<file path="src/rtl/mem_arb_pkg.sv">
// mem_arb_pkg: shared state encoding, default widths, request record and the
// round-robin pick used by the two-master memory port arbiter.
package mem_arb_pkg;

    localparam int ADDR_W_DEF = 32;
    localparam int LINE_W_DEF = 128;

    typedef enum logic [1:0] {
        IDLE  = 2'd0,
        ISSUE = 2'd1,
        WAIT  = 2'd2,
        RESP  = 2'd3
    } arb_state_t;

    // One captured master request at the default widths.
    typedef struct packed {
        logic                  rw;
        logic [ADDR_W_DEF-1:0] addr;
        logic [LINE_W_DEF-1:0] data;
    } req_t;

    // A lone requester wins outright; a tie goes to the master not served last.
    function automatic logic pick_winner(input logic [1:0] pend, input logic last_grant);
        logic winner;
        if (pend == 2'b11) begin
            winner = ~last_grant;
        end else begin
            winner = pend[1];
        end
        return winner;
    endfunction

endpackage

</file>
<file path="src/rtl/mem_arb_req_buf.sv">
// mem_arb_req_buf: per-master request capture. Holds the latched request,
// the pending flag (a new pulse beats a same-cycle clear) and a sticky
// overrun flag for pulses that arrive while a request is still outstanding.
module mem_arb_req_buf
    import mem_arb_pkg::*;
#(
    parameter int ADDR_W = ADDR_W_DEF,
    parameter int LINE_W = LINE_W_DEF
) (
    input  logic              clk,
    input  logic              rst,
    input  logic              req_valid,
    input  logic              req_rw,
    input  logic [ADDR_W-1:0] req_addr,
    input  logic [LINE_W-1:0] req_data,
    input  logic              pend_clr,
    output logic              pend,
    output logic              buf_rw,
    output logic [ADDR_W-1:0] buf_addr,
    output logic [LINE_W-1:0] buf_data,
    output logic              overrun
);

    logic accept;
    logic drop;

    // A pulse is taken when the slot is free or is being retired this cycle.
    assign accept = req_valid && (!pend || pend_clr);
    assign drop   = req_valid && pend && !pend_clr;

    // Latch the request fields only when the pulse is accepted.
    always_ff @(posedge clk or posedge rst) begin
        if (rst) begin
            buf_rw   <= 1'b0;
            buf_addr <= '0;
            buf_data <= '0;
        end else if (accept) begin
            buf_rw   <= req_rw;
            buf_addr <= req_addr;
            buf_data <= req_data;
        end
    end

    // Pending flag: set wins over clear so back-to-back requests survive.
    always_ff @(posedge clk or posedge rst) begin
        if (rst) begin
            pend <= 1'b0;
        end else if (accept) begin
            pend <= 1'b1;
        end else if (pend_clr) begin
            pend <= 1'b0;
        end
    end

    // Sticky overrun: a dropped pulse is remembered until reset.
    always_ff @(posedge clk or posedge rst) begin
        if (rst) begin
            overrun <= 1'b0;
        end else if (drop) begin
            overrun <= 1'b1;
        end
    end

endmodule

</file>
<file path="src/rtl/mem_port_arbiter.sv">
// mem_port_arbiter: shares one pulse-protocol memory port between two cache
// controllers. Requests are captured per master, serialized round-robin,
// and completions plus read data are routed back to the owning master.
// Every output comes straight from a flop.
module mem_port_arbiter
    import mem_arb_pkg::*;
#(
    parameter int ADDR_W = ADDR_W_DEF,
    parameter int LINE_W = LINE_W_DEF
) (
    input  logic                clk,
    input  logic                rst,
    input  logic [1:0]          m_req_valid,
    input  logic [1:0]          m_req_rw,
    input  logic [2*ADDR_W-1:0] m_req_addr,
    input  logic [2*LINE_W-1:0] m_req_dataout,
    output logic [1:0]          m_req_ready,
    output logic [LINE_W-1:0]   m_req_datain,
    output logic                mem_req_valid,
    output logic                mem_req_rw,
    output logic [ADDR_W-1:0]   mem_req_addr,
    output logic [LINE_W-1:0]   mem_req_dataout,
    input  logic [LINE_W-1:0]   mem_req_datain,
    input  logic                mem_req_ready,
    output logic                grant_id,
    output logic                busy,
    output logic [1:0]          overrun_err
);

    arb_state_t        state;
    arb_state_t        state_next;
    logic              winner;
    logic              last_grant;
    logic [1:0]        pend;
    logic [1:0]        pend_clr;
    logic [1:0]        buf_rw;
    logic [ADDR_W-1:0] buf_addr [2];
    logic [LINE_W-1:0] buf_data [2];

    for (genvar i = 0; i < 2; i++) begin : g_buf
        mem_arb_req_buf #(
            .ADDR_W (ADDR_W),
            .LINE_W (LINE_W)
        ) u_buf (
            .clk       (clk),
            .rst       (rst),
            .req_valid (m_req_valid[i]),
            .req_rw    (m_req_rw[i]),
            .req_addr  (m_req_addr[i*ADDR_W +: ADDR_W]),
            .req_data  (m_req_dataout[i*LINE_W +: LINE_W]),
            .pend_clr  (pend_clr[i]),
            .pend      (pend[i]),
            .buf_rw    (buf_rw[i]),
            .buf_addr  (buf_addr[i]),
            .buf_data  (buf_data[i]),
            .overrun   (overrun_err[i])
        );
    end

    // State register.
    always_ff @(posedge clk or posedge rst) begin
        if (rst) begin
            state <= IDLE;
        end else begin
            state <= state_next;
        end
    end

    // Next state and winner selection; stray completions outside WAIT are ignored.
    always_comb begin
        state_next = state;
        winner     = grant_id;
        case (state)
            IDLE: begin
                if (pend != 2'b00) begin
                    winner     = pick_winner(pend, last_grant);
                    state_next = ISSUE;
                end
            end
            ISSUE: begin
                state_next = WAIT;
            end
            WAIT: begin
                if (mem_req_ready) begin
                    state_next = RESP;
                end
            end
            RESP: begin
                state_next = IDLE;
            end
            default: begin
                state_next = IDLE;
            end
        endcase
    end

    // The owner's pending flag is retired during its response cycle.
    always_comb begin
        pend_clr = 2'b00;
        if (state == RESP) begin
            pend_clr[grant_id] = 1'b1;
        end
    end

    // Ownership: record the winner on issue and the served master on retire.
    always_ff @(posedge clk or posedge rst) begin
        if (rst) begin
            grant_id   <= 1'b0;
            last_grant <= 1'b1;
        end else begin
            if (state == IDLE && state_next == ISSUE) begin
                grant_id <= winner;
            end
            if (state == RESP) begin
                last_grant <= grant_id;
            end
        end
    end

    // Memory request: one-cycle pulse, fields loaded on issue and held afterwards.
    always_ff @(posedge clk or posedge rst) begin
        if (rst) begin
            mem_req_valid   <= 1'b0;
            mem_req_rw      <= 1'b0;
            mem_req_addr    <= '0;
            mem_req_dataout <= '0;
        end else begin
            mem_req_valid <= (state_next == ISSUE);
            if (state_next == ISSUE) begin
                mem_req_rw      <= buf_rw[winner];
                mem_req_addr    <= buf_addr[winner];
                mem_req_dataout <= buf_data[winner];
            end
        end
    end

    // Response: capture the returned line (it doubles as the held read-data register) and pulse the owner.
    always_ff @(posedge clk or posedge rst) begin
        if (rst) begin
            m_req_datain <= '0;
            m_req_ready  <= 2'b00;
        end else begin
            if (state == WAIT && mem_req_ready) begin
                m_req_datain <= mem_req_datain;
            end
            m_req_ready <= (state_next == RESP) ? (2'b01 << grant_id) : 2'b00;
        end
    end

    // Busy mirrors "not idle", registered alongside the state.
    always_ff @(posedge clk or posedge rst) begin
        if (rst) begin
            busy <= 1'b0;
        end else begin
            busy <= (state_next != IDLE);
        end
    end

endmodule

</file>
<file path="config.mk">
export PLATFORM = asap7
export DESIGN_NAME = mem_port_arbiter
export DESIGN_NICKNAME = d
export VERILOG_FILES = /design/src/rtl/mem_arb_pkg.sv /design/src/rtl/mem_arb_req_buf.sv /design/src/rtl/mem_port_arbiter.sv
export SDC_FILE = /design/constraint.sdc
export NUM_CORES = 1
export LEC_CHECK = 0
export BUFFER_PORTS_ARGS = -buffer_cell BUFx2_ASAP7_75t_R
export CAP_MARGIN = 20
export CELL_PAD_IN_SITES_DETAIL_PLACEMENT = 1
export CELL_PAD_IN_SITES_GLOBAL_PLACEMENT = 1
export CORE_MARGIN = 2.5
export CORE_UTILIZATION = 48
export CORNER = BC
export CTS_CLUSTER_DIAMETER = 15
export DETAILED_ROUTE_END_ITERATION = 8
export PLACE_DENSITY = 0.86
export SYNTH_ARGS = -nofsm -noshare
export SYNTH_HDL_FRONTEND = slang
export SYNTH_SLANG_ARGS = --single-unit
</file>
<file path="constraint.sdc">
# times in ps, capacitances in fF
create_clock -name clk -period 2740 [get_ports clk]
set_input_delay 274 -clock clk [delete_from_list [all_inputs] [get_ports clk]]
set_output_delay 274 -clock clk [all_outputs]
set_load 1 [all_outputs]
</file>
==> results of run 1 <==
-- worst max-delay path: cells and delay by family --
family                 cells  cell delay [ps]
AOI/OAI and AO/OA          1               17
and+or+nand+nor            2               83
buffers and inverters      5              161
-- routing by layer --
layer | vias to the layer above | part of all wire, % | GRT usage [%]
M7 | - | 0 | 0
M6 | 0 | 0.039 | 0
M5 | 12 | 7.2 | 5.06
M4 | 510 | 18 | 9.02
M3 | 2443 | 45 | 24.2
M2 | 16500 | 30 | 24.9
M1 | 10100 | - | -
-- final timing paths --
path / cells past startpoint / to / slack, ps / start
worst min-delay path: 1 / mem_req_addr[8] / 37 / g_buf[1].u_buf.buf_addr[8]
worst min register to register: 1 / mem_req_addr[8] / 37 / g_buf[1].u_buf.buf_addr[8]
worst max register to register: 6 / g_buf[1].u_buf.buf_data[32] / 2298 / state[1]
worst max-delay path: 8 / m_req_datain[51] / 2169 / mem_req_ready
max in group asynchronous: 4 / g_buf[0].u_buf.buf_data[75] / 2278 / rst
min in group asynchronous: 2 / m_req_datain[21] / 220 / rst
-- flip-flops by register name, summed over array words and instances, names as in the netlist, 2 cells and up --
signal / flops
state: 2
m_req_ready: 2
mem_req_addr: 32
mem_req_dataout: 128
g_buf.u_buf.pend: 2
g_buf.u_buf.buf_data: 256
g_buf.u_buf.overrun: 2
g_buf.u_buf.buf_addr: 64
g_buf.u_buf.buf_rw: 2
m_req_datain: 128
-- synthesized netlist by cell type --
| cell | instances | area, µm² |
|---|---|---|
| BUFx6f | 21 | 3.06 |
| TIEHIx1 | 1 | 0.0437 |
| OAI21x1 | 1 | 0.117 |
| AOI221x1 | 161 | 32.9 |
| NOR3x1 | 1 | 0.160 |
| INVx1 | 463 | 20.3 |
| BUFx2 | 118 | 8.60 |
| DFFASRHQNx1 | 623 | 236 |
| AO21x1 | 166 | 14.5 |
| NAND2x2 | 2 | 0.292 |
| BUFx12f | 1 | 0.262 |
| INVx2 | 1 | 0.0583 |
| AO21x2 | 1 | 0.102 |
| OR3x1 | 3 | 0.262 |
| BUFx3 | 50 | 4.37 |
| NOR2x1 | 4 | 0.350 |
| AOI21x1 | 1 | 0.117 |
| XOR2x2 | 1 | 0.160 |
| NAND2x1 | 291 | 25.5 |
| OA21x2 | 451 | 46.0 |
| AND2x2 | 1 | 0.0875 |
| BUFx4f | 1 | 0.117 |
| AND3x1 | 161 | 14.1 |
| OR2x2 | 1 | 0.0875 |
-- logic make-up (layout without fill, tap and decap cells) --
family	Yosys count	after routing	share of synthesized area (%)
simple gates	464	464	10.0
xor+xnor	1	1	0.0393
compound gates	781	781	23.0
buf+inv	655	1303	9.01
flops	623	623	57.9
other cells	1	623	0.0107
-- stage by stage --
stage | total power [mW] | worst slack (ps) | utilization [%]
global route | 1.82 | 2186 | 59.5
finish | 1.76 | 2169 | 59.5
CTS | 1.76 | 2207 | 59.3
global placement | 1.49 | 2128 | 57.7
detailed placement | 1.50 | 2136 | 57.7
floorplan | 1.35 | 864 | -
-- cell type report --
type / instances / share of cell area, %
Multi-Input combinational cell: 1246 / 27.0
Clock buffer: 50 / 2.59
Tap cell: 268 / 1.57
Clock inverter: 11 / 0.193
Tie cell: 623 / 5.46
Inverter: 464 / 4.08
Timing Repair Buffer: 778 / 11.8
Sequential cell: 623 / 47.3
-- power groups by stage --
| stage | Sequential, mW | Clock [mW] | Combinational (mW) |
|---|---|---|---|
| 2_1_floorplan | 0.756 | 0 | 0.598 |
| 3_3_place_gp | 0.744 | 0 | 0.743 |
| 3_5_place_dp | 0.745 | 0 | 0.757 |
| 4_1_cts | 0.739 | 0.258 | 0.759 |
| 5_1_grt | 0.749 | 0.267 | 0.800 |
| 6_report | 0.740 | 0.257 | 0.764 |
==> impl_metrics.py, run 1 <==
metrics = {
    "route": {
        "m3_length_um": 5770,
        "wl_m2_um": 3830,
        "drt-total-wl_um": 12900,
        "dr.first_iter.drc_count": 860,
        "wl_m4_um": 2320,
        "wl_per_cell_um": 3.17,
        "dr.pass1.iters": 4,
        "vias": 29600,
        "detail_route.vias_per_cell": 7.28,
        "drc_errors": 0,
        "ant_nets": 0,
    },
    "synthesis": {
        "yosys_register_bits": 623,
        "netlist_instances": 2525,
        "syn_area_um2": 408,
        "avgSynthCellArea_um2": 0.161,
        "yosys_warnings": 1,
        "seq_area_frac_synth_pct": 57.9,
        "synth_cell_type_count": 24,
    },
    "floorplan": {
        "dieArea_um2": 1170,
        "io_pins": 751,
        "die_w_um": 34.1,
        "coreArea_um2": 839,
        "dieHeight_um": 34.1,
        "rows": 107,
        "start_util_pct": 48.6,
    },
    "final_layout": {
        "fillCellCount": 5969,
        "final_cell_mix": "755 x BUFx2, 623 x DFFASRHQNx1, 623 x TIEHIx1",
        "antenna_cells": 0,
        "stdcell_count": 4063,
        "drive_above_1_share_pct": 34.3,
        "seq_area_um2": 236,
        "final_cell_area_um2": 499,
        "multi_input_area_um2": 135,
        "area_delta_synth_final_pct": 22.4,
        "final_nets": 4225,
        "layout_commonest_cell": "BUFx2",
    },
    "global_routing": {
        "first_global_vias": 27100,
        "track_usage_pct": 12.7,
        "overflow": 0,
        "grt_max_degree": 133,
        "grt_pass1_wl_um": 18100,
    },
    "pwr": {
        "intPower_mw": 1.13,
        "p_seq_share_pct": 42.0,
        "p_per_area_nw_per_um2": 3530,
        "ir_worst_vdd_mv": 1.23,
        "switching_power_uw": 627,
        "combPwrFrac_pct": 43.4,
        "swShare_pct": 35.6,
        "pwr-share-clk_pct": 14.6,
        "leakage_nw": 219,
    },
    "clocking": {
        "path_clk_slew_ps": 16,
        "cts.sinks": 623,
        "postCtsHoldBufs": 0,
        "clock_latency_ps": 71,
        "cts_buffer_depth": 3,
        "cts_resized": 0,
        "post-cts-setup-buffers": 0,
        "clockRootBuffer": "BUFx8",
        "cts_made_buffers": 34,
        "htree_levels": 2,
        "cts_tree": "built",
    },
    "place": {
        "placed_area_um2": 484,
        "placed_cells": 3998,
        "place_congestion": 0.615,
        "dpl.hpwl_um": 9390,
        "port_buffers": 750,
    },
    "status": {
        "status": "complete, no violations",
    },
    "timing": {
        "hold_violations": 0,
        "slew_violations": 0,
        "fin_setup_tns_ps": 0,
        "period_minus_slack_ps": 571,
        "max_freq_ghz": 1.75,
        "fin_skew_ps": 7.05,
        "finalSetupViolCount": 0,
        "period_share_pct": 20.8,
        "slew_headroom_pct": 0.491,
        "hold_ws_ps": 37.2,
        "rsz0062_at_grt": "no",
        "worstMarginPinSlew_ps": 318,
    },
    "run": {
        "max_cap_violations": 0,
    },
    "worst_setup_path": {
        "crit_chain": "BUFx2 -> INVx1 -> OR3x4 -> BUFx6f -> BUFx3 -> BUFx16f -> NAND2x1 -> OA21x2",
        "cp_max_fo": 95,
        "worst-endpoint-required_ps": 2793,
        "crit_slowest_cell": "OR3x4",
        "cp-start-kind": "input port",
        "critPathMaxStageDelay_ps": 68,
        "cp.arrival_ps": 624,
        "criticalPathCategory": "in -> reg",
        "end_kind": "register",
    },
    "hold_path": {
        "hp-class": "reg -> reg",
    },
}
Note: power is estimated with default switching activity, not from simulation.
==> run 2: changes to the inputs <==
--- a/config.mk
+++ b/config.mk
@@ -10,11 +10,11 @@
 export CELL_PAD_IN_SITES_DETAIL_PLACEMENT = 1
 export CELL_PAD_IN_SITES_GLOBAL_PLACEMENT = 1
 export CORE_MARGIN = 2.5
-export CORE_UTILIZATION = 48
+export CORE_UTILIZATION = 44
 export CORNER = BC
 export CTS_CLUSTER_DIAMETER = 15
 export DETAILED_ROUTE_END_ITERATION = 8
-export PLACE_DENSITY = 0.86
+export PLACE_DENSITY = 0.8
 export SYNTH_ARGS = -nofsm -noshare
 export SYNTH_HDL_FRONTEND = slang
 export SYNTH_SLANG_ARGS = --single-unit
==> constraint.sdc (replaced) <==
# times in ps, capacitances in fF
create_clock -name clk -period 570 [get_ports clk]
set_input_delay 57 -clock clk [delete_from_list [all_inputs] [get_ports clk]]
set_output_delay 57 -clock clk [all_outputs]
set_load 1 [all_outputs]
==> impl_metrics.py, run 2 (synthesized netlist as in run 1, its figures left out) <==
metrics = {
    "pwr": {
        "combPwrFrac_pct": 44.1,
        "p_per_area_nw_per_um2": 16200,
        "switching_power_mw": 3.15,
        "pwr-share-clk_pct": 14.6,
        "ir_worst_vdd_mv": 5.82,
        "swShare_pct": 36.4,
        "finalPower_mw": 8.64,
        "leakage_nw": 240,
        "intPower_mw": 5.49,
        "p_seq_share_pct": 41.4,
    },
    "floorplan": {
        "io_pins": 751,
        "coreArea_um2": 910,
        "rows": 111,
        "start_util_pct": 44.8,
        "dieArea_um2": 1260,
        "die_w_um": 35.4,
        "dieHeight_um": 35.4,
    },
    "worst_setup_path": {
        "end_kind": "register",
        "criticalPathCategory": "reg -> reg",
        "cp.arrival_ps": 466,
        "worst-endpoint-required_ps": 626,
        "cp_max_fo": 59,
        "cp-start-kind": "register",
        "rr_startpoint": "state[1]",
        "critPathLaunch": "state[1]",
    },
    "place": {
        "place_congestion": 0.601,
        "port_buffers": 750,
        "placed_area_um2": 486,
        "placed_cells": 4023,
        "dpl.hpwl_um": 9680,
        "dp_slack_ps": 167,
    },
    "timing": {
        "rsz0062_at_grt": "no",
        "worstMarginPinSlew_ps": 389,
        "fin_setup_tns_ps": 0,
        "hold_ws_ps": 5.87,
        "hold_violations": 0,
        "period_share_pct": 71.9,
        "slew_violations": 66,
        "fin_skew_ps": 7.03,
        "max_freq_ghz": 2.44,
        "slew_headroom_pct": -21.6,
        "fin_ws_ps": 160,
        "finalSetupViolCount": 0,
        "period_minus_slack_ps": 410,
    },
    "global_routing": {
        "track_usage_pct": 13.3,
        "grt_pass1_wl_um": 20500,
        "grt_max_degree": 125,
        "first_global_vias": 30000,
        "overflow": 0,
    },
    "route": {
        "m3_length_um": 6830,
        "drc_errors": 0,
        "dr.first_iter.drc_count": 680,
        "detail_route.vias_per_cell": 7.21,
        "dr.pass1.iters": 4,
        "drt-total-wl_um": 14500,
        "wl_m4_um": 2470,
        "ant_nets": 0,
        "wl_per_cell_um": 3.19,
        "vias": 32800,
        "wl_m2_um": 4310,
    },
    "final_layout": {
        "final_nets": 4693,
        "antenna_cells": 0,
        "reg_top3": "g_buf.u_buf.buf_data: 256 flops, m_req_datain: 128 flops, mem_req_dataout: 128 flops",
        "drive_above_1_share_pct": 41.6,
        "multi_input_area_um2": 135,
        "finalCoreUtilization_pct": 58.7,
        "fillCellCount": 6501,
        "final_cell_area_um2": 534,
        "area_delta_synth_final_pct": 31.0,
        "top_register": "g_buf.u_buf.buf_data",
        "stdcell_count": 4542,
        "seq_area_um2": 236,
        "final_cell_mix": "1207 x BUFx2, 623 x DFFASRHQNx1, 623 x TIEHIx1",
        "layout_commonest_cell": "BUFx2",
        "largest_reg_flops": 256,
    },
    "clocking": {
        "clock_latency_ps": 75,
        "cts_resized": 0,
        "cts.sinks": 623,
        "cts_buffer_depth": 3,
        "cts_made_buffers": 35,
        "clockRootBuffer": "BUFx8",
        "cts_tree": "built",
        "htree_levels": 2,
        "path_clk_slew_ps": 19,
    },
    "status": {
        "status": "finished, violations left",
        "violations": "max-slew violations",
    },
    "hold_path": {
        "hp-class": "in -> reg",
        "hp-start": "m_req_dataout[222]",
    },
    "run": {
        "max_cap_violations": 0,
    },
}
[run 2: power by group through the flow]
| stage | sequential (mW) | clock [mW] | combinational, mW |
|---|---|---|---|
| after CTS | 3.55 | 1.26 | 3.74 |
| after global routing | 3.61 | 1.31 | 3.97 |
| final | 3.57 | 1.26 | 3.81 |
| after global placement | 3.58 | 0 | 3.60 |
| after detailed placement | 3.58 | 0 | 3.65 |
| after floorplan | 3.53 | 0 | 2.87 |
[run 2: layout make-up]
| class | instances | area share (%) |
|---|---|---|
| flip-flops and latches | 623 | 44.2 |
| multi-input cells | 1246 | 25.3 |
| repair buffers | 1245 | 17.3 |
| tie cells | 623 | 5.10 |
| inverters | 464 | 3.84 |
| clock buffers | 46 | 2.32 |
| well taps | 278 | 1.52 |
| clock inverters | 17 | 0.355 |
[run 2: final timing paths]
| path | to | slack (ps) | cells after the start |
|---|---|---|---|
| min | g_buf[1].u_buf.buf_data[94] | 6 | 3 |
| max | g_buf[0].u_buf.buf_data[75] | 160 | 5 |
| max reg2reg | g_buf[0].u_buf.buf_data[75] | 160 | 5 |
| min reg2reg | mem_req_addr[12] | 32 | 1 |
| max in group asynchronous | m_req_datain[7] | 348 | 5 |
| min in group asynchronous | g_buf[1].u_buf.buf_data[40] | 18 | 4 |
[run 2: metal layers]
| metal | global-route usage, % | up-vias | share of wire (%) |
|---|---|---|---|
| M6 | 0.0481 | 4 | 0.083 |
| M1 | - | 11000 | - |
| M4 | 8.03 | 507 | 17 |
| M3 | 26.4 | 2766 | 47 |
| M5 | 4.52 | 6 | 5.9 |
| M7 | 0 | - | 0 |
| M2 | 26.5 | 18500 | 30 |
[run 2: what timing repair did]
| action | CTS | global route |
|---|---|---|
| setup buffers | 0 | 0 |
| hold buffers | 454 | 1 |
| hold endpoints to repair | 459 | 1 |
| setup endpoints to repair | 0 | 0 |
[run 2: critical path: stages, from the launching register on]
cell         delay, ps
DFFASRHQNx1         61
NOR2x1              20
AO21x2              67
NAND2x2            121
BUFx3               51
OA21x2              29
